This design was run with modified .lib files in place of the original ASAP7 PDK's. Gate delays, capacitances and power were changed (see the excerpt below), so these are not the results of the original ASAP7. The PDK's .lef, .gds and wire RC files are unchanged.

$ cat config.mk
export PLATFORM = asap7
export DESIGN_NAME = waveform_playback_sequencer
export DESIGN_NICKNAME = d
export VERILOG_FILES = /design/src/rtl/afg_seq_pkg.sv /design/src/rtl/rate_tick_gen.sv /design/src/rtl/waveform_playback_sequencer.sv
export SDC_FILE = /design/constraint.sdc
export NUM_CORES = 1
export LEC_CHECK = 0
export BUFFER_PORTS_ARGS = -buffer_cell BUFx2_ASAP7_75t_R
export CELL_PAD_IN_SITES_DETAIL_PLACEMENT = 0
export CELL_PAD_IN_SITES_GLOBAL_PLACEMENT = 1
export CORE_ASPECT_RATIO = 1.2
export CORE_UTILIZATION = 42
export CORNER = TC
export DETAILED_ROUTE_END_ITERATION = 8
export GPL_TIMING_DRIVEN = 0
export PLACE_DENSITY_LB_ADDON = 0.08
export SLEW_MARGIN = 20
export SYNTH_ARGS = -nofsm -noshare
export SYNTH_HDL_FRONTEND = slang
export SYNTH_SLANG_ARGS = --single-unit
export TC_NLDM_LIB_FILES = /design/modified/asap7sc7p5t_AO_RVT_TT_nldm_211120.lib /design/modified/asap7sc7p5t_INVBUF_RVT_TT_nldm_220122.lib /design/modified/asap7sc7p5t_OA_RVT_TT_nldm_211120.lib /design/modified/asap7sc7p5t_SIMPLE_RVT_TT_nldm_211120.lib /design/modified/asap7sc7p5t_SEQ_RVT_TT_nldm_220123.lib
$ cat constraint.sdc
# times in ps, capacitances in fF
create_clock -name Clock -period 810 [get_ports Clock]
set_input_delay 81 -clock Clock [delete_from_list [all_inputs] [get_ports Clock]]
set_output_delay 81 -clock Clock [all_outputs]
set_load 0.5 [all_outputs]
$ cat src/rtl/afg_seq_pkg.sv
// Shared types and defaults for the AFG waveform playback sequencer.
package afg_seq_pkg;

  localparam int ADDR_W_DEF  = 14;
  localparam int BURST_W_DEF = 16;
  localparam int DIV_W_DEF   = 16;
  localparam int BURST_CONT  = 0;

  typedef enum logic [2:0] {
    ST_IDLE     = 3'd0,
    ST_ARM      = 3'd1,
    ST_RUN      = 3'd2,
    ST_DONE     = 3'd3,
    ST_WAIT_LOW = 3'd4
  } seq_state_e;

endpackage

$ cat src/rtl/rate_tick_gen.sv
// Loadable down-counter: while enabled, emits one tick every div_i+1 clocks
// and reloads itself from div_i on each tick.
module rate_tick_gen #(
  parameter int DIV_W = 16
) (
  input  logic             clk_i,
  input  logic             rst_n_i,
  input  logic             load_i,
  input  logic             en_i,
  input  logic [DIV_W-1:0] div_i,
  output logic             tick_o
);

  logic [DIV_W-1:0] cnt_q, cnt_d;

  always_comb begin
    cnt_d = cnt_q;
    if (load_i) begin
      cnt_d = div_i;
    end else if (en_i) begin
      cnt_d = (cnt_q == '0) ? div_i : cnt_q - 1'b1;
    end
  end

  always_ff @(posedge clk_i) begin
    if (!rst_n_i) begin
      cnt_q <= '0;
    end else begin
      cnt_q <= cnt_d;
    end
  end

  assign tick_o = en_i && !load_i && (cnt_q == '0);

endmodule

$ cat src/rtl/waveform_playback_sequencer.sv
// Steps the waveform RAM read address Start..Stop at a divided rate for a
// programmed number of passes while the trigger level is held high.
module waveform_playback_sequencer
  import afg_seq_pkg::*;
#(
  parameter int ADDR_W  = ADDR_W_DEF,
  parameter int BURST_W = BURST_W_DEF,
  parameter int DIV_W   = DIV_W_DEF
) (
  input  logic               Clock,
  input  logic               Reset_n,
  input  logic               Trig_Ctrl_Sin,
  input  logic [ADDR_W-1:0]  Start_Addr_Vin,
  input  logic [ADDR_W-1:0]  Stop_Addr_Vin,
  input  logic [BURST_W-1:0] Burst_Vin,
  input  logic [DIV_W-1:0]   Rate_Div_Vin,
  output logic [ADDR_W-1:0]  Mem_Addr_out,
  output logic               Mem_Rd_EN,
  output logic               Ending_Sout,
  output logic               Busy_out,
  output logic [BURST_W-1:0] Burst_Done_out,
  output logic [2:0]         State_Dbg_out
);

  seq_state_e         state_q, state_d;
  logic               trig_q, trig_prev_q;
  logic [ADDR_W-1:0]  addr_q, addr_d;
  logic               rd_en_q, rd_en_d;
  logic [BURST_W-1:0] done_q, done_d;
  logic [ADDR_W-1:0]  start_q, start_d, stop_q, stop_d;
  logic [BURST_W-1:0] burst_q, burst_d;
  logic [DIV_W-1:0]   div_q, div_d;
  logic               start_cond;
  logic               div_load, div_en, tick;
  logic [DIV_W-1:0]   div_src;

  // Rising edge of the registered trigger level.
  assign start_cond = trig_q && !trig_prev_q;

  assign div_load = (state_q == ST_ARM) && trig_q;
  assign div_en   = (state_q == ST_RUN);
  assign div_src  = (state_q == ST_ARM) ? Rate_Div_Vin : div_q;

  rate_tick_gen #(.DIV_W(DIV_W)) u_rate (
    .clk_i   (Clock),
    .rst_n_i (Reset_n),
    .load_i  (div_load),
    .en_i    (div_en),
    .div_i   (div_src),
    .tick_o  (tick)
  );

  always_comb begin
    state_d = state_q;
    addr_d  = addr_q;
    rd_en_d = 1'b0;
    done_d  = done_q;
    start_d = start_q;
    stop_d  = stop_q;
    burst_d = burst_q;
    div_d   = div_q;
    case (state_q)
      ST_IDLE: begin
        if (start_cond) begin
          state_d = ST_ARM;
          done_d  = '0;
        end
      end
      ST_ARM: begin
        if (!trig_q) begin
          state_d = ST_IDLE;
        end else begin
          // A reversed range collapses to a single-sample waveform at Start.
          start_d = Start_Addr_Vin;
          stop_d  = (Stop_Addr_Vin < Start_Addr_Vin) ? Start_Addr_Vin : Stop_Addr_Vin;
          burst_d = Burst_Vin;
          div_d   = Rate_Div_Vin;
          addr_d  = Start_Addr_Vin;
          rd_en_d = 1'b1;
          state_d = ST_RUN;
        end
      end
      ST_RUN: begin
        if (!trig_q) begin
          state_d = ST_IDLE;
        end else if (tick) begin
          if (addr_q < stop_q) begin
            addr_d  = addr_q + 1'b1;
            rd_en_d = 1'b1;
          end else if (burst_q == BURST_W'(BURST_CONT)) begin
            if (done_q != '1) done_d = done_q + 1'b1;
            addr_d  = start_q;
            rd_en_d = 1'b1;
          end else begin
            done_d = done_q + 1'b1;
            if ((done_q + 1'b1) == burst_q) begin
              state_d = ST_DONE;
            end else begin
              addr_d  = start_q;
              rd_en_d = 1'b1;
            end
          end
        end
      end
      ST_DONE: begin
        state_d = ST_WAIT_LOW;
      end
      ST_WAIT_LOW: begin
        if (!trig_q) state_d = ST_IDLE;
      end
      default: begin
        state_d = ST_IDLE;
      end
    endcase
  end

  always_ff @(posedge Clock) begin
    if (!Reset_n) begin
      state_q     <= ST_IDLE;
      trig_q      <= 1'b0;
      trig_prev_q <= 1'b0;
      addr_q      <= '0;
      rd_en_q     <= 1'b0;
      done_q      <= '0;
      start_q     <= '0;
      stop_q      <= '0;
      burst_q     <= '0;
      div_q       <= '0;
    end else begin
      state_q     <= state_d;
      trig_q      <= Trig_Ctrl_Sin;
      trig_prev_q <= trig_q;
      addr_q      <= addr_d;
      rd_en_q     <= rd_en_d;
      done_q      <= done_d;
      start_q     <= start_d;
      stop_q      <= stop_d;
      burst_q     <= burst_d;
      div_q       <= div_d;
    end
  end

  assign Mem_Addr_out   = addr_q;
  assign Mem_Rd_EN      = rd_en_q;
  assign Ending_Sout    = (state_q == ST_DONE);
  assign Busy_out       = (state_q == ST_ARM) || (state_q == ST_RUN);
  assign Burst_Done_out = done_q;
  assign State_Dbg_out  = state_q;

endmodule

$ cat asap7_excerpts/config.mk
# Excerpt of asap7/config.mk
# The design's config.mk overrides what is set with ?=.
export DONT_USE_CELLS          = *x1p*_ASAP7* *xp*_ASAP7*
export DONT_USE_CELLS          += SDF* ICG*
export IO_PLACER_H             ?= M4
export IO_PLACER_V             ?= M5
export MIN_ROUTING_LAYER       ?= M2
export MIN_CLK_ROUTING_LAYER   ?= M4
export MAX_ROUTING_LAYER       ?= M7
$ cat asap7_excerpts/tech.lef
# Excerpt of asap7/lef/asap7_tech_1x_201209.lef
LAYER M1
  TYPE ROUTING ;
  DIRECTION VERTICAL ;
  PITCH 0.036 ;
  WIDTH 0.018 ;
END M1
LAYER M2
  TYPE ROUTING ;
  DIRECTION HORIZONTAL ;
  WIDTH 0.018 ;
  PITCH 0.045 0.036 ;
END M2
LAYER M3
  TYPE ROUTING ;
  DIRECTION VERTICAL ;
  PITCH 0.036 ;
  WIDTH 0.018 ;
END M3
LAYER M4
  TYPE ROUTING ;
  DIRECTION HORIZONTAL ;
  PITCH 0.048 ;
  WIDTH 0.024 ;
END M4
LAYER M5
  TYPE ROUTING ;
  DIRECTION VERTICAL ;
  PITCH 0.048 ;
  WIDTH 0.024 ;
END M5
LAYER M6
  TYPE ROUTING ;
  DIRECTION HORIZONTAL ;
  PITCH 0.064 ;
  WIDTH 0.032 ;
END M6
LAYER M7
  TYPE ROUTING ;
  DIRECTION VERTICAL ;
  PITCH 0.064 ;
  WIDTH 0.032 ;
  TYPE ROUTING ;
  DIRECTION VERTICAL ;
END M7
# Excerpt of asap7/lef/asap7sc7p5t_28_R_1x_220121a.lef
SITE asap7sc7p5t
  CLASS CORE ;
  SIZE 0.054 BY 0.270 ;
END asap7sc7p5t
$ cat asap7_excerpts/setRC.tcl
# Excerpt of asap7/setRC.tcl
# Resistance in kohm and capacitance in fF, per um of wire. Final timing uses extracted values instead.
set_layer_rc -layer M2 -resistance 4.62311E-02 -capacitance 1.84542E-01
set_layer_rc -layer M3 -resistance 3.63251E-02 -capacitance 1.53955E-01
set_layer_rc -layer M4 -resistance 2.03083E-02 -capacitance 1.89434E-01
set_layer_rc -layer M5 -resistance 1.93005E-02 -capacitance 1.71593E-01
set_layer_rc -layer M6 -resistance 1.18619E-02 -capacitance 1.76146E-01
set_layer_rc -layer M7 -resistance 1.25311E-02 -capacitance 1.47030E-01
set_wire_rc -signal -resistance 3.23151E-02 -capacitance 1.73323E-01
set_wire_rc -clock -resistance 5.13971E-02 -capacitance 1.44549E-01
$ cat asap7_excerpts/modified/cells.lib
/* modified .lib (not the original values) */
/* An excerpt, not the whole library; the values are the modified ones that the flow read. Cells:
   for some kinds of gate, the type with the most total area after synthesis (run 1). Some cells of
   the worst setup path after synthesis (run 1) are included. Delay tables are given for some arcs
   of that path, cut to the rows and columns near its slews and loads. Further tables are examples,
   with their first few index points only. All files have the units and conditions of the first.
   Everything else is left out. */
/* /design/modified/asap7sc7p5t_AO_RVT_TT_nldm_211120.lib (modified) */
library (asap7sc7p5t_AO_RVT_TT_nldm_211120) {
  delay_model : table_lookup;
  capacitive_load_unit (1,ff);
  leakage_power_unit : "1pW";
  time_unit : "1ps";
  voltage_unit : "1V";
  nom_voltage : 0.7;
  lu_table_template (delay_template_7x7_x1) {
    variable_1 : input_net_transition;
    variable_2 : total_output_net_capacitance;
  }
  cell (AO21x1_ASAP7_75t_R) {
    area : 0.08748;
    leakage_power () {
      value : 163.8;
    }
    pin (Y) {
      direction : output;
      function : "(A1 * A2) + (B)";
    }
    pin (A1) {
      direction : input;
      capacitance : 0.728393;
    }
    pin (A2) {
      direction : input;
      capacitance : 0.746726;
    }
    pin (B) {
      direction : input;
      capacitance : 0.747665;
    }
  }
  cell (AOI21x1_ASAP7_75t_R) {
    area : 0.11664;
    pin (Y) {
      direction : output;
      function : "(!A1 * !B) + (!A2 * !B)";
      timing () {
        related_pin : "A1";
        timing_sense : negative_unate;
        timing_type : combinational;
        cell_rise (delay_template_7x7_x1) {
          index_1 ("20, 40");
          index_2 ("0.36, 0.72");
          values ( \
            "19.753, 22.944", \
            "24.4025, 28.3056" \
          );
        }
      }
    }
    pin (A1) {
      direction : input;
      capacitance : 1.4574;
    }
    pin (A2) {
      direction : input;
      capacitance : 1.26191;
    }
    pin (B) {
      direction : input;
      capacitance : 1.48602;
    }
  }
}
/* /design/modified/asap7sc7p5t_INVBUF_RVT_TT_nldm_220122.lib (modified) */
library (asap7sc7p5t_INVBUF_RVT_TT_nldm_211120) {
  lu_table_template (delay_template_7x7_x1) {
    variable_1 : input_net_transition;
    variable_2 : total_output_net_capacitance;
  }
  cell (BUFx2_ASAP7_75t_R) {
    area : 0.0729;
    leakage_power () {
      value : 139.155;
    }
    pin (Y) {
      direction : output;
      function : "A";
    }
    pin (A) {
      direction : input;
      capacitance : 0.699905;
    }
  }
  cell (BUFx3_ASAP7_75t_R) {
    area : 0.08748;
    pin (Y) {
      direction : output;
      function : "A";
      timing () {
        related_pin : "A";
        timing_sense : positive_unate;
        timing_type : combinational;
        cell_fall (delay_template_7x7_x1) {
          index_1 ("20, 40, 80");
          index_2 ("5.76, 11.52");
          values ( \
            "32.7282, 40.337", \
            "40.2689, 48.1049", \
            "50.7699, 58.8739" \
          );
        }
      }
    }
    pin (A) {
      direction : input;
      capacitance : 0.824763;
    }
  }
  cell (INVx1_ASAP7_75t_R) {
    area : 0.04374;
    leakage_power () {
      value : 35.8112;
    }
    pin (Y) {
      direction : output;
      function : "!A";
      timing () {
        related_pin : "A";
        timing_sense : negative_unate;
        timing_type : combinational;
        cell_rise (delay_template_7x7_x1) {
          index_1 ("5, 10");
          index_2 ("0.72, 1.44, 2.88");
          values ( \
            "10.7752, 15.3524, 24.2978", \
            "13.571, 18.1208, 27.0081" \
          );
        }
      }
    }
    pin (A) {
      direction : input;
      capacitance : 0.712917;
    }
  }
}
/* /design/modified/asap7sc7p5t_OA_RVT_TT_nldm_211120.lib (modified) */
library (asap7sc7p5t_OA_RVT_TT_nldm_211120) {
  lu_table_template (delay_template_7x7_x1) {
    variable_1 : input_net_transition;
    variable_2 : total_output_net_capacitance;
  }
  power_lut_template (power_template_7x7_x1) {
    variable_1 : input_transition_time;
    variable_2 : total_output_net_capacitance;
  }
  cell (OA211x2_ASAP7_75t_R) {
    area : 0.11664;
    leakage_power () {
      value : 204.395;
    }
    pin (Y) {
      direction : output;
      function : "(A1 * B * C) + (A2 * B * C)";
      internal_power () {
        related_pin : "C";
        when : "(!A1 * A2 * B)";
        rise_power (power_template_7x7_x1) {
          index_1 ("5, 10, 20");
          index_2 ("1.44, 2.88, 5.76");
          values ( \
            "0.182451, 0.188444, 0.196101", \
            "0.18054, 0.186668, 0.194851", \
            "0.179179, 0.184837, 0.192528" \
          );
        }
      }
    }
    pin (A1) {
      direction : input;
      capacitance : 0.575949;
    }
    pin (A2) {
      direction : input;
      capacitance : 0.609951;
    }
    pin (B) {
      direction : input;
      capacitance : 0.464698;
    }
    pin (C) {
      direction : input;
      capacitance : 0.477256;
    }
  }
  cell (OA21x2_ASAP7_75t_R) {
    area : 0.10206;
    pin (Y) {
      direction : output;
      function : "(A1 * B) + (A2 * B)";
      timing () {
        related_pin : "A1";
        timing_sense : positive_unate;
        timing_type : combinational;
        cell_rise (delay_template_7x7_x1) {
          index_1 ("40, 80");
          index_2 ("1.44, 2.88");
          values ( \
            "41.4753, 46.3564", \
            "51.6012, 56.6135" \
          );
        }
      }
    }
    pin (A1) {
      direction : input;
      capacitance : 0.654527;
    }
    pin (A2) {
      direction : input;
      capacitance : 0.690171;
    }
    pin (B) {
      direction : input;
      capacitance : 0.675732;
    }
  }
}
/* /design/modified/asap7sc7p5t_SIMPLE_RVT_TT_nldm_211120.lib (modified) */
library (asap7sc7p5t_SIMPLE_RVT_TT_nldm_211120) {
  lu_table_template (delay_template_7x7_x1) {
    variable_1 : input_net_transition;
    variable_2 : total_output_net_capacitance;
  }
  power_lut_template (power_template_7x7_x1) {
    variable_1 : input_transition_time;
    variable_2 : total_output_net_capacitance;
  }
  cell (AND3x1_ASAP7_75t_R) {
    area : 0.08748;
    leakage_power () {
      value : 83.6308;
    }
    pin (Y) {
      direction : output;
      function : "(A * B * C)";
      timing () {
        related_pin : "A";
        timing_sense : positive_unate;
        timing_type : combinational;
        cell_rise (delay_template_7x7_x1) {
          index_1 ("5, 10, 20");
          index_2 ("0.72, 1.44");
          values ( \
            "33.0738, 38.7853", \
            "35.0305, 40.8133", \
            "39.3583, 44.9749" \
          );
        }
      }
    }
    pin (A) {
      direction : input;
      capacitance : 0.631038;
    }
    pin (B) {
      direction : input;
      capacitance : 0.591726;
    }
    pin (C) {
      direction : input;
      capacitance : 0.59095;
    }
  }
  cell (MAJx2_ASAP7_75t_R) {
    area : 0.13122;
    leakage_power () {
      value : 289.062;
    }
    pin (Y) {
      direction : output;
      function : "(A * B) + (A * C) + (B * C)";
      timing () {
        related_pin : "A";
        timing_sense : positive_unate;
        timing_type : combinational;
        cell_rise (delay_template_7x7_x1) {
          index_1 ("5, 10");
          index_2 ("1.44, 2.88, 5.76");
          values ( \
            "30.9652, 36.4599, 45.7895", \
            "33.0731, 38.5568, 47.8859" \
          );
        }
      }
    }
    pin (A) {
      direction : input;
      capacitance : 0.723118;
    }
    pin (B) {
      direction : input;
      capacitance : 1.36453;
    }
    pin (C) {
      direction : input;
      capacitance : 1.1604;
    }
  }
  cell (NAND2x1_ASAP7_75t_R) {
    area : 0.08748;
    leakage_power () {
      value : 88.4984;
    }
    pin (Y) {
      direction : output;
      function : "(!A) + (!B)";
      internal_power () {
        related_pin : "B";
        rise_power (power_template_7x7_x1) {
          index_1 ("5, 10, 20");
          index_2 ("0.72, 1.44, 2.88");
          values ( \
            "0.205529, 0.213704, 0.220326", \
            "0.197443, 0.203849, 0.211258", \
            "0.189444, 0.194318, 0.201701" \
          );
        }
      }
    }
    pin (A) {
      direction : input;
      capacitance : 0.990183;
    }
    pin (B) {
      direction : input;
      capacitance : 0.990331;
    }
  }
  cell (NAND2x2_ASAP7_75t_R) {
    area : 0.1458;
    pin (Y) {
      direction : output;
      function : "(!A) + (!B)";
      timing () {
        related_pin : "A";
        timing_sense : negative_unate;
        timing_type : combinational;
        cell_rise (delay_template_7x7_x1) {
          index_1 ("10, 20, 40");
          index_2 ("2.88, 5.76, 11.52");
          values ( \
            "30.4423, 42.4067, 65.7186", \
            "37.9407, 49.8079, 73.1764", \
            "51.3253, 65.1348, 88.7492" \
          );
        }
      }
    }
    pin (A) {
      direction : input;
      capacitance : 1.92205;
    }
    pin (B) {
      direction : input;
      capacitance : 2.03952;
    }
  }
  cell (NOR2x1_ASAP7_75t_R) {
    area : 0.08748;
    leakage_power () {
      value : 86.9866;
    }
    pin (Y) {
      direction : output;
      function : "(!A * !B)";
    }
    pin (A) {
      direction : input;
      capacitance : 1.1816;
    }
    pin (B) {
      direction : input;
      capacitance : 1.20027;
    }
  }
  cell (NOR2x2_ASAP7_75t_R) {
    area : 0.1458;
    pin (Y) {
      direction : output;
      function : "(!A * !B)";
      timing () {
        related_pin : "B";
        timing_sense : negative_unate;
        timing_type : combinational;
        cell_fall (delay_template_7x7_x1) {
          index_1 ("40, 80, 160");
          index_2 ("5.76, 11.52");
          values ( \
            "37.4068, 51.9826", \
            "50.103, 69.42", \
            "67.4413, 93.9978" \
          );
        }
      }
    }
    pin (A) {
      direction : input;
      capacitance : 2.27833;
    }
    pin (B) {
      direction : input;
      capacitance : 2.41998;
    }
  }
  cell (OR3x1_ASAP7_75t_R) {
    area : 0.08748;
    leakage_power () {
      value : 75.0777;
    }
    pin (Y) {
      direction : output;
      function : "(A) + (B) + (C)";
    }
    pin (A) {
      direction : input;
      capacitance : 0.798537;
    }
    pin (B) {
      direction : input;
      capacitance : 0.746634;
    }
    pin (C) {
      direction : input;
      capacitance : 0.74702;
    }
  }
  cell (OR4x1_ASAP7_75t_R) {
    area : 0.10206;
    pin (Y) {
      direction : output;
      function : "(A) + (B) + (C) + (D)";
      timing () {
        related_pin : "B";
        timing_sense : positive_unate;
        timing_type : combinational;
        cell_fall (delay_template_7x7_x1) {
          index_1 ("20, 40, 80");
          index_2 ("2.88, 5.76, 11.52");
          values ( \
            "98.8071, 121.45, 161.852", \
            "108.375, 130.993, 171.304", \
            "124.004, 147.255, 187.986" \
          );
        }
      }
    }
    pin (A) {
      direction : input;
      capacitance : 0.804836;
    }
    pin (B) {
      direction : input;
      capacitance : 0.745004;
    }
    pin (C) {
      direction : input;
      capacitance : 0.739499;
    }
    pin (D) {
      direction : input;
      capacitance : 0.765763;
    }
  }
  cell (XNOR2x2_ASAP7_75t_R) {
    area : 0.16038;
    leakage_power () {
      value : 182.133;
    }
    pin (Y) {
      direction : output;
      function : "(A * B) + (!A * !B)";
      timing () {
        related_pin : "A";
        timing_sense : positive_unate;
        timing_type : combinational;
        when : "B";
        cell_rise (delay_template_7x7_x1) {
          index_1 ("5, 10, 20");
          index_2 ("1.44, 2.88, 5.76");
          values ( \
            "26.366, 30.8157, 38.4571", \
            "27.7562, 32.2053, 39.8482", \
            "30.463, 34.8973, 42.5119" \
          );
        }
      }
    }
    pin (A) {
      direction : input;
      capacitance : 1.16719;
    }
    pin (B) {
      direction : input;
      capacitance : 1.12842;
    }
  }
}
/* /design/modified/asap7sc7p5t_SEQ_RVT_TT_nldm_220123.lib (modified) */
library (asap7sc7p5t_SEQ_RVT_TT_nldm_220123) {
  lu_table_template (delay_template_7x7) {
    variable_1 : input_net_transition;
    variable_2 : total_output_net_capacitance;
  }
  power_lut_template (passive_power_template_7x1) {
    variable_1 : input_transition_time;
  }
  cell (DFFHQNx1_ASAP7_75t_R) {
    area : 0.2916;
    leakage_power () {
      value : 227.44;
    }
    pin (QN) {
      direction : output;
      function : "IQN";
      timing () {
        related_pin : "CLK";
        timing_sense : non_unate;
        timing_type : rising_edge;
        cell_fall (delay_template_7x7) {
          index_1 ("5, 10");
          index_2 ("5.76, 11.52");
          values ( \
            "84.9317, 109.483", \
            "87.0007, 111.546" \
          );
        }
      }
    }
    pin (CLK) {
      direction : input;
      capacitance : 0.531704;
      internal_power () {
        when : "(!D * !QN)";
        fall_power (passive_power_template_7x1) {
          index_1 ("5, 10");
          values ( \
            "0.441854, 0.439212" \
          );
        }
      }
    }
    pin (D) {
      direction : input;
      capacitance : 0.625881;
    }
    ff (IQN,IQNN) {
      clocked_on : "CLK";
      next_state : "!D";
    }
  }
}
(results with the modified .lib)
Word-level counts from Yosys, hierarchy flattened
Index checks and enable logic that the tools add are counted.
W data, S select, Z words.
{"block": "totals", "regBits": 112, "inputBits": 63, "output_inout_bits": 36, "elab_cells": 86}
{"block": "classes", "add_sub_neg": 3, "magnitude_cmp": 2, "n_eq_ne": 18, "n_mux": 35, "n_reduce_logical": 17}
{"operator": "$mux W16", "count": 10}
{"operator": "$mux W14", "count": 7}
{"operator": "$logic_not A16 Y1", "count": 2}
{"operator": "$pmux W16 S2", "count": 1}
{"operator": "$lt A14 B14 Y1", "count": 2}
{"operator": "$pmux W14 S2", "count": 1}
{"operator": "$mux W3", "count": 7}
{"operator": "$add A16 B1 Y16 const B", "count": 1}
{"operator": "$eq A16 B16 Y1", "count": 1}
{"operator": "$ne A16 B16 Y1 const B", "count": 1}
{"operator": "$sub A16 B1 Y16 const B", "count": 1}
{"operator": "$ne A3 B3 Y1 const B", "count": 5}
{"operator": "$pmux W3 S5", "count": 1}
{"operator": "$add A14 B1 Y14 const B", "count": 1}
{"operator": "$ne A2 B2 Y1 const B", "count": 6}
{"operator": "$reduce_and A6 Y1", "count": 2}
{"operator": "$eq A3 B2 Y1 const B", "count": 2}
{"operator": "$mux W1", "count": 6}
{"operator": "$reduce_bool A2 Y1", "count": 3}
{"operator": "$reduce_and A5 Y1", "count": 1}
{"operator": "$logic_and A1 B1 Y1", "count": 4}
{"operator": "$ne A4 B4 Y1 const B", "count": 1}
{"operator": "$eq A3 B1 Y1 const B", "count": 1}
{"operator": "$eq A3 B3 Y1 const B", "count": 1}
{"operator": "6 further kinds", "count": 7}

Longest topological paths before layout
Gate-level depths: netlist (run 1).
{"block": "depth", "word_depth": 8, "depth_mapped": 12, "depth_no_buf": 9}

Cells and area by module
Synthesis (run 1) repeated with hierarchy kept, for this count alone.
{"block": "hier_totals", "hier_cells": 836, "area_unflattened_um2": 102.541}
{"mod": "waveform_playback_sequencer", "n_inst": 1, "cells_each": 700, "area_per_inst_um2": 86.401, "seq_area_each_um2": 27.994}
{"mod": "rate_tick_gen", "n_inst": 1, "cells_each": 136, "area_per_inst_um2": 16.140, "seq_area_each_um2": 4.666}

Worst setup path after synthesis (run 1)
Ideal clock, no wire load.
{"block": "synth_timing", "path_type": "reg2reg", "from": "register done_q[8] (netlist: Burst_Done_out[8])", "to": "register done_q[8] (netlist: Burst_Done_out[8])", "setup_time_ps": 24.4, "arrival_ps": 799.4, "required_ps": 785.6, "path_slack_ps": -13.7, "stages_incl_launch_ff": 12, "n_path_buf": 2, "synth_period_minus_slack_ps": 823.7, "path_cell_list": "DFFHQNx1 > OR4x1 > OR5x1 > BUFx3 > OR3x1 > OR3x1 > AO21x2 > NAND2x2 > NOR2x2 > BUFx6f > AOI21x1 > OA21x2"}
{"block": "synth_via", "elab_chain_cells": 7, "elab_cells_between_ends": 10, "cone_classes": "add/sub: 1; eq/ne: 2; mux: 6; reduce/logical: 1"}
{"item": "start: declaration", "line": "waveform_playback_sequencer.sv:29", "text": "logic [BURST_W-1:0] done_q, done_d;"}
{"item": "start signal: assignment", "line": "waveform_playback_sequencer.sv:135", "text": "done_q <= done_d;"}
{"item": "$add A16 B1 Y16", "line": "waveform_playback_sequencer.sv:91, waveform_playback_sequencer.sv:95"}
{"item": "$mux W16", "line": "waveform_playback_sequencer.sv:91", "text": "if (done_q != '1) done_d = done_q + 1'b1;"}
{"item": "$mux W16", "line": "waveform_playback_sequencer.sv:90", "text": "end else if (burst_q == BURST_W'(BURST_CONT)) begin"}
{"item": "$mux W16", "line": "waveform_playback_sequencer.sv:87", "text": "if (addr_q < stop_q) begin"}
{"item": "$mux W16", "line": "waveform_playback_sequencer.sv:86", "text": "end else if (tick) begin"}
{"item": "$mux W16", "line": "waveform_playback_sequencer.sv:84", "text": "if (!trig_q) begin"}
{"item": "$pmux W16 S2", "line": "waveform_playback_sequencer.sv:62", "text": "case (state_q)"}
Parallel ways exist; a longest one is shown, timed or not. The select of a mux whose other input is x is not followed.
A chain may end at the register's enable or synchronous reset.

Final worst setup path (run 1)
{"block": "layout_timing", "from": "register addr_q[0] (netlist: Mem_Addr_out[0])", "to": "register addr_q[13] (netlist: Mem_Addr_out[13])"}
{"block": "layout_via", "elab_chain_cells": 5, "elab_cells_between_ends": 8, "cone_classes": "add/sub: 1; order compare: 1; eq/ne: 1; mux: 4; reduce/logical: 1"}
{"item": "start: declaration", "line": "waveform_playback_sequencer.sv:27", "text": "logic [ADDR_W-1:0] addr_q, addr_d;"}
{"item": "start signal: assignment", "line": "waveform_playback_sequencer.sv:133", "text": "addr_q <= addr_d;"}
{"item": "$add A14 B1 Y14 / $lt A14 B14 Y1 (equally long branches)", "line": "waveform_playback_sequencer.sv:88, waveform_playback_sequencer.sv:87"}
{"item": "$mux W14", "line": "waveform_playback_sequencer.sv:87"}
{"item": "$mux W14", "line": "waveform_playback_sequencer.sv:86"}
{"item": "$mux W14", "line": "waveform_playback_sequencer.sv:84"}
{"item": "$pmux W14 S2", "line": "waveform_playback_sequencer.sv:62"}
Parallel ways exist; a longest one is shown, timed or not. The select of a mux whose other input is x is not followed.

The excerpt's cells in the synthesized netlist (run 1)
{"lib_cell": "DFFHQNx1", "count": 112, "total_area_um2": 32.659}
{"lib_cell": "OA211x2", "count": 77, "total_area_um2": 8.981}
{"lib_cell": "NAND2x1", "count": 74, "total_area_um2": 6.474}
{"lib_cell": "OA21x2", "count": 63, "total_area_um2": 6.430}
{"lib_cell": "OR3x1", "count": 67, "total_area_um2": 5.861}
{"lib_cell": "BUFx2", "count": 58, "total_area_um2": 4.228}
{"lib_cell": "AND3x1", "count": 47, "total_area_um2": 4.112}
{"lib_cell": "AO21x1", "count": 44, "total_area_um2": 3.849}
{"lib_cell": "XNOR2x2", "count": 23, "total_area_um2": 3.689}
{"lib_cell": "NOR2x1", "count": 37, "total_area_um2": 3.237}
{"lib_cell": "INVx1", "count": 71, "total_area_um2": 3.106}
{"lib_cell": "AOI21x1", "count": 19, "total_area_um2": 2.216}
{"lib_cell": "MAJx2", "count": 5, "total_area_um2": 0.656}
{"lib_cell": "OR4x1", "count": 5, "total_area_um2": 0.510}
{"lib_cell": "BUFx3", "count": 4, "total_area_um2": 0.350}
{"lib_cell": "NOR2x2", "count": 2, "total_area_um2": 0.292}
{"lib_cell": "NAND2x2", "count": 1, "total_area_um2": 0.146}
{"lib_cell": "types not in the excerpt (22)", "count": 129, "total_area_um2": 15.119}
{"lib_cell": "total", "count": 838, "total_area_um2": 101.914}

Worst setup path after synthesis (run 1), arc by arc
Ideal clock, no wire load.
{"block": "synth_launch", "path_type": "reg2reg", "launch_clk_at_ps": 0.0}
{"lib_cell": "DFFHQNx1", "pins": "CLK->QN", "edges": "rise->fall", "input_transition_ps": 0.0, "load_cap_fF": 6.08, "arc_delay_ps": 84.2}
{"lib_cell": "OR4x1", "pins": "B->Y", "edges": "fall->fall", "input_transition_ps": 65.6, "load_cap_fF": 3.28, "arc_delay_ps": 121.6}
{"lib_cell": "OR5x1", "pins": "D->Y", "edges": "fall->fall", "input_transition_ps": 66.1, "load_cap_fF": 0.82, "arc_delay_ps": 114.0}
{"lib_cell": "BUFx3", "pins": "A->Y", "edges": "fall->fall", "input_transition_ps": 35.9, "load_cap_fF": 6.01, "arc_delay_ps": 39.1}
{"lib_cell": "OR3x1", "pins": "C->Y", "edges": "fall->fall", "input_transition_ps": 21.8, "load_cap_fF": 1.91, "arc_delay_ps": 75.9}
{"lib_cell": "OR3x1", "pins": "B->Y", "edges": "fall->fall", "input_transition_ps": 42.5, "load_cap_fF": 0.75, "arc_delay_ps": 73.8}
{"lib_cell": "AO21x2", "pins": "A2->Y", "edges": "fall->fall", "input_transition_ps": 27.3, "load_cap_fF": 1.85, "arc_delay_ps": 54.2}
{"lib_cell": "NAND2x2", "pins": "A->Y", "edges": "fall->rise", "input_transition_ps": 24.8, "load_cap_fF": 7.87, "arc_delay_ps": 62.1}
{"lib_cell": "NOR2x2", "pins": "B->Y", "edges": "rise->fall", "input_transition_ps": 87.6, "load_cap_fF": 8.79, "arc_delay_ps": 62.2}
{"lib_cell": "BUFx6f", "pins": "A->Y", "edges": "fall->fall", "input_transition_ps": 69.6, "load_cap_fF": 14.05, "arc_delay_ps": 48.5}
{"lib_cell": "AOI21x1", "pins": "A1->Y", "edges": "fall->rise", "input_transition_ps": 26.3, "load_cap_fF": 0.65, "arc_delay_ps": 23.9}
{"lib_cell": "OA21x2", "pins": "A1->Y", "edges": "rise->rise", "input_transition_ps": 44.0, "load_cap_fF": 0.63, "arc_delay_ps": 39.7}
{"block": "synth_capture", "arrival_ps": 799.4, "required_ps": 785.6, "path_slack_ps": -13.7}

(results with the modified .lib)
==> run_summary.xml, run 1 <==
<?xml version="1.0" encoding="UTF-8"?>
<metrics>
  <group name="power">
    <metric name="power.total" unit="mW">0.3005</metric>
    <metric name="power_density" unit="mW/mm²">2552</metric>
    <metric name="p_leak" unit="nW">126.0</metric>
    <metric name="irDropWorstVdd" unit="mV">1.139</metric>
  </group>
  <group name="grt">
    <metric name="global_routing_s_busiest_layer" unit="">M2</metric>
    <metric name="total_congestion_overflow_after_global_routing" unit="">0</metric>
    <metric name="global_route_wire_length_before_repair" unit="mm">4.088</metric>
    <metric name="first_global_vias" unit="">7928</metric>
    <metric name="m4_usage" unit="">0.02303</metric>
    <metric name="maximum_number_of_pins_on_one_net_before_global_route_repair" unit="">20</metric>
    <metric name="grt_m3_use" unit="">0.2222</metric>
    <metric name="global_route.usage.m2" unit="">0.2305</metric>
    <metric name="combined_global_route_utilization_of_all_metal_layers" unit="">0.1047</metric>
  </group>
  <group name="layout">
    <metric name="post_route_design_area" unit="µm²">117.7</metric>
    <metric name="fin_cells" unit="">1099</metric>
    <metric name="multiInputGateArea" unit="µm²">61.37</metric>
    <metric name="antenna_cells" unit="">0</metric>
    <metric name="fill_cells" unit="">1312</metric>
    <metric name="mostFrequentLayoutCells" unit="">BUFx2 (150), DFFHQNx1 (109), OA211x2 (77), NAND2x1 (74), INVx1 (71)</metric>
    <metric name="area_growth_syn_to_layout" unit="%">15.54</metric>
    <metric name="final_layout_size_suffix_gt1_frac" unit="">0.4410</metric>
    <metric name="final_common_cell" unit="">BUFx2</metric>
    <metric name="finish.net_count" unit="">1033</metric>
    <metric name="reg_area" unit="µm²">32.70</metric>
  </group>
  <group name="critical_path">
    <metric name="arrival_time_worst_endpoint" unit="ps">865</metric>
    <metric name="cp.required" unit="ps">880</metric>
    <metric name="setup.worst_path.start_class" unit="">flip-flop</metric>
    <metric name="criticalPathCategory" unit="">flip-flop to flip-flop</metric>
    <metric name="critical_path_peak_fanout" unit="">6</metric>
    <metric name="cp-end-kind" unit="">flip-flop</metric>
  </group>
  <group name="routing">
    <metric name="drt-total-wl" unit="mm">2.686</metric>
    <metric name="vias_per_cell" unit="">7.639</metric>
    <metric name="route.antenna.remaining_nets" unit="">0</metric>
    <metric name="drc" unit="">0</metric>
    <metric name="dr.pass1.iters" unit="">4</metric>
    <metric name="wire_per_inst" unit="µm">2.444</metric>
    <metric name="drt_first_iter_violations" unit="">212</metric>
    <metric name="detailroute.via_count" unit="">8395</metric>
  </group>
  <group name="cts">
    <metric name="clock_tree.buffer_depth" unit="">2</metric>
    <metric name="num_clock_sinks" unit="">112</metric>
    <metric name="count_of_h_tree_levels_built_during_cts" unit="">3</metric>
    <metric name="worstSkewPairLatency" unit="ps">89</metric>
    <metric name="ctsHoldBuffers" unit="">0</metric>
    <metric name="ctsRootBufferMaster" unit="">BUFx4</metric>
    <metric name="clock_tree_from_tritoncts" unit="">built</metric>
    <metric name="cts_made_buffers" unit="">9</metric>
    <metric name="cts.reportedPaths.clkPinSlew" unit="ps">44</metric>
  </group>
  <group name="synth">
    <metric name="syn_nets" unit="">901</metric>
    <metric name="synth_cells" unit="">838</metric>
    <metric name="ys_ff_latch" unit="">112</metric>
    <metric name="yosysWarnings" unit="">1</metric>
    <metric name="yosysUniqueCellTypes" unit="">39</metric>
    <metric name="syn_avg_cell_area" unit="µm²">0.1216</metric>
    <metric name="yosys_most_used_dff" unit="">DFFHQNx1</metric>
    <metric name="post_synth_instance_area" unit="µm²">101.9</metric>
    <metric name="ys_seq_area_frac" unit="">0.3205</metric>
    <metric name="synthArstFlopShare" unit="">0</metric>
  </group>
  <group name="placement">
    <metric name="place_area" unit="µm²">112.6</metric>
    <metric name="place.detailed.instances" unit="">1059</metric>
    <metric name="hpwl" unit="mm">2.041</metric>
    <metric name="port_buffers" unit="">97</metric>
    <metric name="gp_congestion" unit="">0.5922</metric>
    <metric name="placement_stage_worst_setup_slack" unit="ps">-51.38</metric>
  </group>
  <group name="status">
    <metric name="run_status" unit="">finished, final reports clean</metric>
  </group>
  <group name="floorplan">
    <metric name="fp.dieW" unit="µm">16.22</metric>
    <metric name="count_of_pins_on_the_block_boundary" unit="">99</metric>
    <metric name="die-area" unit="µm²">309.2</metric>
    <metric name="floorplan.die.height" unit="µm">19.06</metric>
    <metric name="floorplan.initialDensity" unit="">0.4303</metric>
    <metric name="standard_cell_rows" unit="">62</metric>
    <metric name="floorplan.core_area" unit="µm²">236.8</metric>
  </group>
  <group name="sta">
    <metric name="achievable-frequency" unit="GHz">1.258</metric>
    <metric name="hold_viol" unit="">0</metric>
    <metric name="timing.final.ws_setup" unit="ps">14.95</metric>
    <metric name="final_period_minus_worst_setup_slack" unit="ps">795.1</metric>
    <metric name="number_of_setup_violations_in_the_final_report" unit="">0</metric>
    <metric name="slew-limit-headroom" unit="">0.5676</metric>
    <metric name="maxSlewViolCount" unit="">0</metric>
    <metric name="fin_skew" unit="ps">7.837</metric>
    <metric name="post-route-period-util" unit="">0.9815</metric>
    <metric name="worstMarginPinSlew" unit="ps">138.4</metric>
    <metric name="fin_setup_tns" unit="ps">0</metric>
  </group>
  <group name="hold_path">
    <metric name="hold_path.class" unit="">input pin to flip-flop</metric>
  </group>
  <group name="job">
    <metric name="max_cap_viol_count" unit="">0</metric>
  </group>
</metrics>
## cells by family after synthesis
| kind of cell | after synthesis | synth area share |
|---|---|---|
| and+or+nand+nor | 309 | 0.2748 |
| AOI/OAI and AO/OA | 251 | 0.2791 |
| buffers and inverters | 135 | 0.07825 |
| DFF | 112 | 0.3205 |
| xor gates and xnor gates | 26 | 0.04092 |
| adders and majority gates | 5 | 0.006438 |
## layer usage
metal | part of all wire | wire length, µm | vias to the layer above
M7 | 0 | 0 | -
M6 | 0 | 0 | 0
M5 | 0.035 | 94 | 0
M4 | 0.078 | 209 | 76
M3 | 0.51 | 1361 | 467
M2 | 0.38 | 1020 | 4605
M1 | - | - | 3247
## final cells by class
class / instances / share of cell area
plain buffers: 64 / 0.04321
clock buffers: 12 / 0.01672
clock inverters: 4 / 0.005448
inverters: 71 / 0.02637
multi-input cells: 591 / 0.5212
flip-flops and latches: 112 / 0.2777
well taps: 124 / 0.03071
repair buffers: 121 / 0.07863
## stage by stage
step,util,hold WS (ps)
finish,0.4972,18.97
global route,0.4972,12.49
CTS,0.4889,15.32
detailed placement,0.4755,100.2
global placement,0.4755,99.88
floorplan,-,94.17
## path summary, 6_finish.rpt
| kind | start | to | slack [ps] | cells after the start |
|---|---|---|---|---|
| min | Trig_Ctrl_Sin | trig_q | 19 | 2 |
| max | Mem_Addr_out[0] | Mem_Addr_out[13] | 15 | 9 |
| min reg2reg | Burst_Done_out[3] | Burst_Done_out[3] | 102 | 2 |
| max reg2reg | Mem_Addr_out[0] | Mem_Addr_out[13] | 15 | 9 |
## what timing repair did
item,4_1_cts,5_1_grt
setup buffers,6,17
cloned,0,1
setup endpoints to repair,27,18
pin swaps,8,15
resized for setup,2,13
## flip-flops by register name, indices dropped and copies added, names as in the netlist
signal and flops:
Burst_Done_out 16, Mem_Addr_out 14, Mem_Rd_EN 1, State_Dbg_out 3
burst_q 16, div_q 16, start_q 14, stop_q 14
trig_prev_q 1, trig_q 1, u_rate.cnt_q 16
## where the power goes
part           total, mW  leakage [nW]  internal, mW  switching, mW
sequential         0.131          24.5         0.128        0.00293
combinational     0.0635          98.3        0.0259         0.0376
clock              0.106          3.17        0.0388         0.0675
## critical path, cell delays in order (launching register included)
cell and delay [ps]:
DFFHQNx2 98, OR5x1 118, OR2x2 90, OR3x1 87, OR2x2 75, OR3x1 96, OR3x1 84, XNOR2x2 41
AO21x1 40, AO31x2 44
## cell usage after synthesis, types with 2 or more instances
master | number | area share
DFFHQNx1 | 112 | 0.32
OA211x2 | 77 | 0.088
NAND2x1 | 74 | 0.064
INVx1 | 71 | 0.030
OR3x1 | 67 | 0.058
OA21x2 | 63 | 0.063
BUFx2 | 58 | 0.041
AND3x1 | 47 | 0.040
AO21x1 | 44 | 0.038
NOR2x1 | 37 | 0.032
AND2x2 | 23 | 0.020
XNOR2x2 | 23 | 0.036
AND4x1 | 21 | 0.021
AOI21x1 | 19 | 0.022
OR2x2 | 19 | 0.016
AO32x1 | 13 | 0.015
AND5x1 | 8 | 0.0092
OAI22x1 | 6 | 0.0086
AOI22x1 | 5 | 0.0072
MAJx2 | 5 | 0.0064
OR4x1 | 5 | 0.0050
AO22x1 | 4 | 0.0052
BUFx3 | 4 | 0.0034
OAI21x1 | 4 | 0.0046
OR5x1 | 4 | 0.0046
AO222x2 | 3 | 0.0052
AOI211x1 | 3 | 0.0052
XOR2x2 | 3 | 0.0047
AO211x2 | 2 | 0.0046
AO221x1 | 2 | 0.0029
BUFx6f | 2 | 0.0029
NOR2x2 | 2 | 0.0029
OA22x2 | 2 | 0.0029
(Power assumes the default switching activity.)
==> run 2: changes to the inputs <==
Settings changed: PLACE_DENSITY set to 0.88, PLACE_DENSITY_LB_ADDON 0.08 to unset.
(results with the modified .lib)
==> run 2 against run 1 <==
- worst setup slack got worse by 15 ps
- final cell count fell by 1.1%
- first-iteration DRC count decreased by 2.8%
- register-to-register slack worse by 15 ps
- maximum frequency is 1.8% lower
- critical path depth is 3 higher
- critical path type unchanged
- critical endpoint is now Mem_Addr_out[5]
- largest cell class unchanged
==> run_summary.xml, run 2 (synthesis gave the netlist of run 1 again) <==
<?xml version="1.0" encoding="UTF-8"?>
<metrics>
  <group name="sta">
    <metric name="number_of_setup_violations_in_the_final_report" unit="">0</metric>
    <metric name="slew-limit-headroom" unit="">0.5443</metric>
    <metric name="hold_viol" unit="">0</metric>
    <metric name="maxSlewViolCount" unit="">0</metric>
    <metric name="post-route-period-util" unit="">0.9996</metric>
    <metric name="grt_setup_unrepaired" unit="">true</metric>
    <metric name="final_period_minus_worst_setup_slack" unit="ps">809.7</metric>
    <metric name="fin_skew" unit="ps">9.217</metric>
    <metric name="fin_setup_tns" unit="ps">0</metric>
    <metric name="worstMarginPinSlew" unit="ps">145.8</metric>
    <metric name="achievable-frequency" unit="GHz">1.235</metric>
  </group>
  <group name="routing">
    <metric name="wire_per_inst" unit="µm">2.326</metric>
    <metric name="vias_per_cell" unit="">7.766</metric>
    <metric name="drt-total-wl" unit="mm">2.528</metric>
    <metric name="detailroute.via_count" unit="">8442</metric>
    <metric name="drc" unit="">0</metric>
    <metric name="route.antenna.remaining_nets" unit="">0</metric>
    <metric name="drt_first_iter_violations" unit="">206</metric>
    <metric name="dr.pass1.iters" unit="">5</metric>
  </group>
  <group name="cts">
    <metric name="num_clock_sinks" unit="">112</metric>
    <metric name="clock_tree.buffer_depth" unit="">2</metric>
    <metric name="cts_made_buffers" unit="">9</metric>
    <metric name="ctsRootBufferMaster" unit="">BUFx4</metric>
    <metric name="count_of_h_tree_levels_built_during_cts" unit="">3</metric>
    <metric name="worstSkewPairLatency" unit="ps">90</metric>
    <metric name="clock_tree_from_tritoncts" unit="">built</metric>
    <metric name="cts.reportedPaths.clkPinSlew" unit="ps">43</metric>
  </group>
  <group name="critical_path">
    <metric name="reg2reg_depth" unit="">12</metric>
    <metric name="setup.worst_path.start_class" unit="">flip-flop</metric>
    <metric name="arrival_time_worst_endpoint" unit="ps">897</metric>
    <metric name="crit_path_cell_trace" unit="">BUFx2, OR4x1, OR5x1, BUFx3, OR3x1, BUFx3, XNOR2x2, AND3x1, OA211x2, OA21x2, OR3x1, OA211x2</metric>
    <metric name="critical-path-slowest-cell" unit="">OR5x1</metric>
    <metric name="critical_path.max_stage_delay" unit="ps">117</metric>
    <metric name="cp.required" unit="ps">898</metric>
    <metric name="cp-end-kind" unit="">flip-flop</metric>
    <metric name="criticalPathCategory" unit="">flip-flop to flip-flop</metric>
    <metric name="critical_path_peak_fanout" unit="">14</metric>
  </group>
  <group name="layout">
    <metric name="finish.net_count" unit="">1021</metric>
    <metric name="area_growth_syn_to_layout" unit="%">14.15</metric>
    <metric name="final_layout_size_suffix_gt1_frac" unit="">0.4341</metric>
    <metric name="post_route_design_area" unit="µm²">116.3</metric>
    <metric name="mostFrequentLayoutCells" unit="">BUFx2 (151), DFFHQNx1 (109), OA211x2 (77), NAND2x1 (74), INVx1 (71)</metric>
    <metric name="antenna_cells" unit="">0</metric>
    <metric name="layout.core_utilization" unit="">0.4912</metric>
    <metric name="fill_cells" unit="">1358</metric>
    <metric name="final_common_cell" unit="">BUFx2</metric>
  </group>
  <group name="floorplan">
    <metric name="floorplan.initialDensity" unit="">0.4303</metric>
    <metric name="floorplan.core_area" unit="µm²">236.8</metric>
    <metric name="fp.dieW" unit="µm">16.22</metric>
    <metric name="floorplan.die.height" unit="µm">19.06</metric>
    <metric name="die-area" unit="µm²">309.2</metric>
    <metric name="count_of_pins_on_the_block_boundary" unit="">99</metric>
    <metric name="standard_cell_rows" unit="">62</metric>
  </group>
  <group name="power">
    <metric name="irDropWorstVdd" unit="mV">1.189</metric>
    <metric name="p_leak" unit="nW">122.5</metric>
    <metric name="power_density" unit="mW/mm²">2550</metric>
  </group>
  <group name="grt">
    <metric name="total_congestion_overflow_after_global_routing" unit="">0</metric>
    <metric name="maximum_number_of_pins_on_one_net_before_global_route_repair" unit="">20</metric>
    <metric name="global_route_wire_length_before_repair" unit="mm">3.849</metric>
    <metric name="combined_global_route_utilization_of_all_metal_layers" unit="">0.09737</metric>
    <metric name="first_global_vias" unit="">7660</metric>
  </group>
  <group name="hold_path">
    <metric name="worst_hold_path.num_cells" unit="">2</metric>
    <metric name="hold_path.class" unit="">input pin to flip-flop</metric>
  </group>
  <group name="placement">
    <metric name="place_area" unit="µm²">112.6</metric>
    <metric name="port_buffers" unit="">97</metric>
    <metric name="hpwl" unit="mm">1.902</metric>
    <metric name="gp_congestion" unit="">0.5761</metric>
  </group>
  <group name="status">
    <metric name="run_status" unit="">finished, final reports clean</metric>
  </group>
  <group name="job">
    <metric name="max_cap_viol_count" unit="">0</metric>
  </group>
</metrics>
-- run 2: layer usage --
layer	GRT usage	vias up	wire length, µm
M7	0	-	0
M6	0	0	0
M5	0.02696	0	77
M4	0.01603	65	229
M3	0.2084	559	1273
M2	0.2185	4595	947
M1	-	3223	-
-- run 2: worst paths after layout --
path                startpoint                end  slack, ps
min reg2reg  Burst_Done_out[3]  Burst_Done_out[3]        101
max reg2reg  Burst_Done_out[0]    Mem_Addr_out[5]        0.3
max          Burst_Done_out[0]    Mem_Addr_out[5]        0.3
min              Trig_Ctrl_Sin             trig_q         19
-- run 2: critical path: cells and delay by family (launching register included) --
family                 cells  cell delay (ps)
XOR/XNOR                   1               31
flip-flops                 1               67
buffers and inverters      3              120
AND/OR/NAND/NOR            5              402
AO/OA/AOI/OAI              3              182
-- run 2: layout make-up --
class                           count  area [µm²]  area share
Buffer                             62       4.811     0.04136
Clock buffer                       11       1.793     0.01542
Clock inverter                      5      0.6707    0.005765
Inverter                           71       3.106     0.02670
Multi-Input combinational cell    591       61.28      0.5268
Sequential cell                   112       32.70      0.2811
Tap cell                          124       3.616     0.03108
Timing Repair Buffer              111       8.354     0.07181
-- run 2: timing repair --
| action | CTS | global route |
|---|---|---|
| setup buffers | 7 | 6 |
| pin swaps | 8 | 13 |
| hold buffers | 0 | 0 |
| endpoints found under the setup margin | 25 | 17 |
| gates cloned | 0 | 1 |
| resized for setup | 3 | 3 |
-- run 2: through the flow --
| stage | std cells | hold WS (ps) | power, mW | setup WS, ps |
|---|---|---|---|---|
| final | 1087 | 18.95 | 0.2966 | 0.2842 |
| after floorplan | 838 | 94.17 | 0.1839 | -2.232 |
| after global routing | 1087 | 14.84 | 0.3036 | -7.095 |
| after CTS | 1081 | 17.11 | 0.2956 | 2.982 |
| after detailed placement | 1059 | 100.7 | 0.1984 | -56.68 |
| after global placement | 1059 | 101.6 | 0.1982 | -52.41 |
-- run 2: where the power goes --
| group | total (mW) | internal (mW) | switching (mW) | leakage (nW) |
|---|---|---|---|---|
| combinational | 0.0630 | 0.0259 | 0.0370 | 95.1 |
| clock | 0.103 | 0.0358 | 0.0671 | 2.94 |
| sequential | 0.131 | 0.128 | 0.00290 | 24.5 |
| total | 0.297 | 0.189 | 0.107 | 123 |
==> run 3: changes to the inputs <==
Settings changed: CORE_UTILIZATION 42 to 46, PLACE_DENSITY 0.88 to 0.91.
Clock period 810 ps to 874 ps, I/O delays scaled along.
(results with the modified .lib)
==> run 3 against run 2 <==
- cell area is 1.6% lower
- non-clock buffer count is 9 lower
- worst hold slack better by 6.5 ps
- routed wire length decreased by 2.9%
- power shrank 12%
- flip-flop and latch count did not move
- critical path depth unchanged
- sequential share of layout area rose by 0.42 points
- utilization grew 3.0 points
- combinational power is 8.1% lower
==> run_summary.xml, run 3 (synthesis gave the netlist of run 1 again) <==
<?xml version="1.0" encoding="UTF-8"?>
<metrics>
  <group name="status">
    <metric name="run_status" unit="">finished, final reports clean</metric>
  </group>
  <group name="cts">
    <metric name="cts.repair.resized" unit="">0</metric>
    <metric name="clock_tree.buffer_depth" unit="">2</metric>
    <metric name="cts.reportedPaths.clkPinSlew" unit="ps">43</metric>
    <metric name="ctsRootBufferMaster" unit="">BUFx4</metric>
    <metric name="count_of_h_tree_levels_built_during_cts" unit="">3</metric>
    <metric name="num_clock_sinks" unit="">112</metric>
    <metric name="worstSkewPairLatency" unit="ps">88</metric>
    <metric name="cts_made_buffers" unit="">9</metric>
    <metric name="clock_tree_from_tritoncts" unit="">built</metric>
  </group>
  <group name="floorplan">
    <metric name="fp.dieW" unit="µm">15.59</metric>
    <metric name="die-area" unit="µm²">285.3</metric>
    <metric name="floorplan.die.height" unit="µm">18.30</metric>
    <metric name="standard_cell_rows" unit="">60</metric>
    <metric name="floorplan.core_area" unit="µm²">219.6</metric>
    <metric name="floorplan.initialDensity" unit="">0.4641</metric>
    <metric name="count_of_pins_on_the_block_boundary" unit="">99</metric>
  </group>
  <group name="placement">
    <metric name="gp_congestion" unit="">0.5634</metric>
    <metric name="place_area" unit="µm²">112.5</metric>
    <metric name="place.detailed.instances" unit="">1055</metric>
    <metric name="hpwl" unit="mm">1.871</metric>
    <metric name="port_buffers" unit="">97</metric>
  </group>
  <group name="sta">
    <metric name="grt_setup_unrepaired" unit="">false</metric>
    <metric name="final_period_minus_worst_setup_slack" unit="ps">837.6</metric>
    <metric name="achievable-frequency" unit="GHz">1.194</metric>
    <metric name="worstMarginPinSlew" unit="ps">138.3</metric>
    <metric name="fin_hold_ws" unit="ps">25.42</metric>
    <metric name="fin_skew" unit="ps">7.256</metric>
    <metric name="maxSlewViolCount" unit="">0</metric>
    <metric name="post-route-period-util" unit="">0.9584</metric>
    <metric name="slew-limit-headroom" unit="">0.5678</metric>
    <metric name="hold_viol" unit="">0</metric>
    <metric name="number_of_setup_violations_in_the_final_report" unit="">0</metric>
  </group>
  <group name="hold_path">
    <metric name="hold_path.class" unit="">input pin to flip-flop</metric>
    <metric name="worst_hold_path.num_cells" unit="">2</metric>
    <metric name="min_from" unit="">Trig_Ctrl_Sin</metric>
    <metric name="worst_min_delay_path_endpoint" unit="">trig_q</metric>
  </group>
  <group name="critical_path">
    <metric name="arrival_time_worst_endpoint" unit="ps">907</metric>
    <metric name="critical_path_peak_fanout" unit="">10</metric>
    <metric name="setup.worst_path.start_class" unit="">flip-flop</metric>
    <metric name="cp.required" unit="ps">944</metric>
    <metric name="timing.rr.start" unit="">Burst_Done_out[2]</metric>
    <metric name="cp-end-kind" unit="">flip-flop</metric>
    <metric name="worst_r2r_endpoint" unit="">Mem_Addr_out[13]</metric>
    <metric name="reg2reg_depth" unit="">12</metric>
    <metric name="reg2reg_slack" unit="ps">36</metric>
    <metric name="criticalPathCategory" unit="">flip-flop to flip-flop</metric>
  </group>
  <group name="routing">
    <metric name="route.antenna.remaining_nets" unit="">0</metric>
    <metric name="drt-total-wl" unit="mm">2.455</metric>
    <metric name="wire_per_inst" unit="µm">2.286</metric>
    <metric name="dr.pass1.iters" unit="">4</metric>
    <metric name="vias_per_cell" unit="">7.743</metric>
    <metric name="drt_first_iter_violations" unit="">160</metric>
    <metric name="drc" unit="">0</metric>
    <metric name="detailroute.via_count" unit="">8316</metric>
  </group>
  <group name="layout">
    <metric name="finish.net_count" unit="">1012</metric>
    <metric name="area_growth_syn_to_layout" unit="%">12.32</metric>
    <metric name="final_layout_size_suffix_gt1_frac" unit="">0.4256</metric>
    <metric name="antenna_cells" unit="">0</metric>
    <metric name="mostFrequentLayoutCells" unit="">BUFx2 (155), DFFHQNx1 (112), OA211x2 (77), NAND2x1 (74), INVx1 (71)</metric>
    <metric name="fin_cells" unit="">1074</metric>
    <metric name="post_route_design_area" unit="µm²">114.5</metric>
    <metric name="final_common_cell" unit="">BUFx2</metric>
  </group>
  <group name="grt">
    <metric name="combined_global_route_utilization_of_all_metal_layers" unit="">0.1032</metric>
    <metric name="first_global_vias" unit="">7465</metric>
    <metric name="global_route_wire_length_before_repair" unit="mm">3.804</metric>
    <metric name="maximum_number_of_pins_on_one_net_before_global_route_repair" unit="">20</metric>
    <metric name="total_congestion_overflow_after_global_routing" unit="">0</metric>
  </group>
  <group name="job">
    <metric name="max_cap_viol_count" unit="">0</metric>
  </group>
  <group name="power">
    <metric name="power_density" unit="mW/mm²">2278</metric>
    <metric name="irDropWorstVdd" unit="mV">0.8644</metric>
    <metric name="power.total" unit="mW">0.2608</metric>
    <metric name="p_leak" unit="nW">119.0</metric>
  </group>
</metrics>
-- run 3: cell types whose count changed in the layout (fill, tap and decap cells not counted), moves of 2 or more --
cell | previous run | this run
BUFx3 | 18 | 7
BUFx2 | 151 | 155
DFFHQNx1 | 109 | 112
DFFHQNx2 | 3 | 0
BUFx24 | 2 | 0
BUFx6f | 4 | 2
-- run 3: worst max-delay path by stage --
stage | from | end | depth (start not counted)
floorplan | Burst_Done_out[8] | Burst_Done_out[8] | 11
finish | Burst_Done_out[2] | Mem_Addr_out[13] | 12
global route | Burst_Done_out[2] | Mem_Addr_out[13] | 12
global placement | Burst_Done_out[8] | Burst_Done_out[8] | 11
CTS | Burst_Done_out[8] | Burst_Done_out[5] | 11
detailed placement | Burst_Done_out[8] | Burst_Done_out[8] | 11
-- run 3: power breakdown --
part	switching, mW	internal, mW	total (mW)
clock network	0.0620	0.0199	0.0818
registers	0.00270	0.118	0.121
logic	0.0341	0.0237	0.0579
-- run 3: routing by layer --
layer | GRT usage | wire (µm)
M2 | 0.2382 | 925
M3 | 0.2161 | 1236
M4 | 0.01765 | 220
M5 | 0.02919 | 73
M6 | 0 | 0
M7 | 0 | 0
-- run 3: what timing repair did --
action	4_1_cts	5_1_grt
gates cloned	0	0
endpoints found under the hold margin	0	0
setup buffers	1	2
endpoints found under the setup margin	3	5
hold buffers	0	0
pin swaps	1	0
-- run 3: through the flow --
step           TNS [ps]    util  setup slack [ps]
3_3_place_gp    -0.6499  0.5123           -0.3575
4_1_cts               0  0.5205             20.05
2_1_floorplan         0       -             50.28
3_5_place_dp          0  0.5123             2.080
5_1_grt               0  0.5213             15.75
6_report              0  0.5213             36.39
-- run 3: final cells by class --
cell class / instances / area [µm²]
repair buffers: 100 / 7.334
flip-flops and latches: 112 / 32.66
inverters: 71 / 3.106
multi-input cells: 591 / 61.28
well taps: 120 / 3.499
plain buffers: 64 / 4.870
fillers: 1207 / 105.1
clock inverters: 6 / 0.6269
clock buffers: 10 / 1.094
-- run 3: worst max-delay path, stage by stage (launching register included) --
cell	delay [ps]
DFFHQNx1	67
BUFx2	44
OR4x1	102
BUFx2	56
OR4x1	115
XNOR2x2	46
AND5x1	60
AND5x1	69
OA211x2	52
OA21x2	49
BUFx2	50
AND3x1	51
AO31x2	53
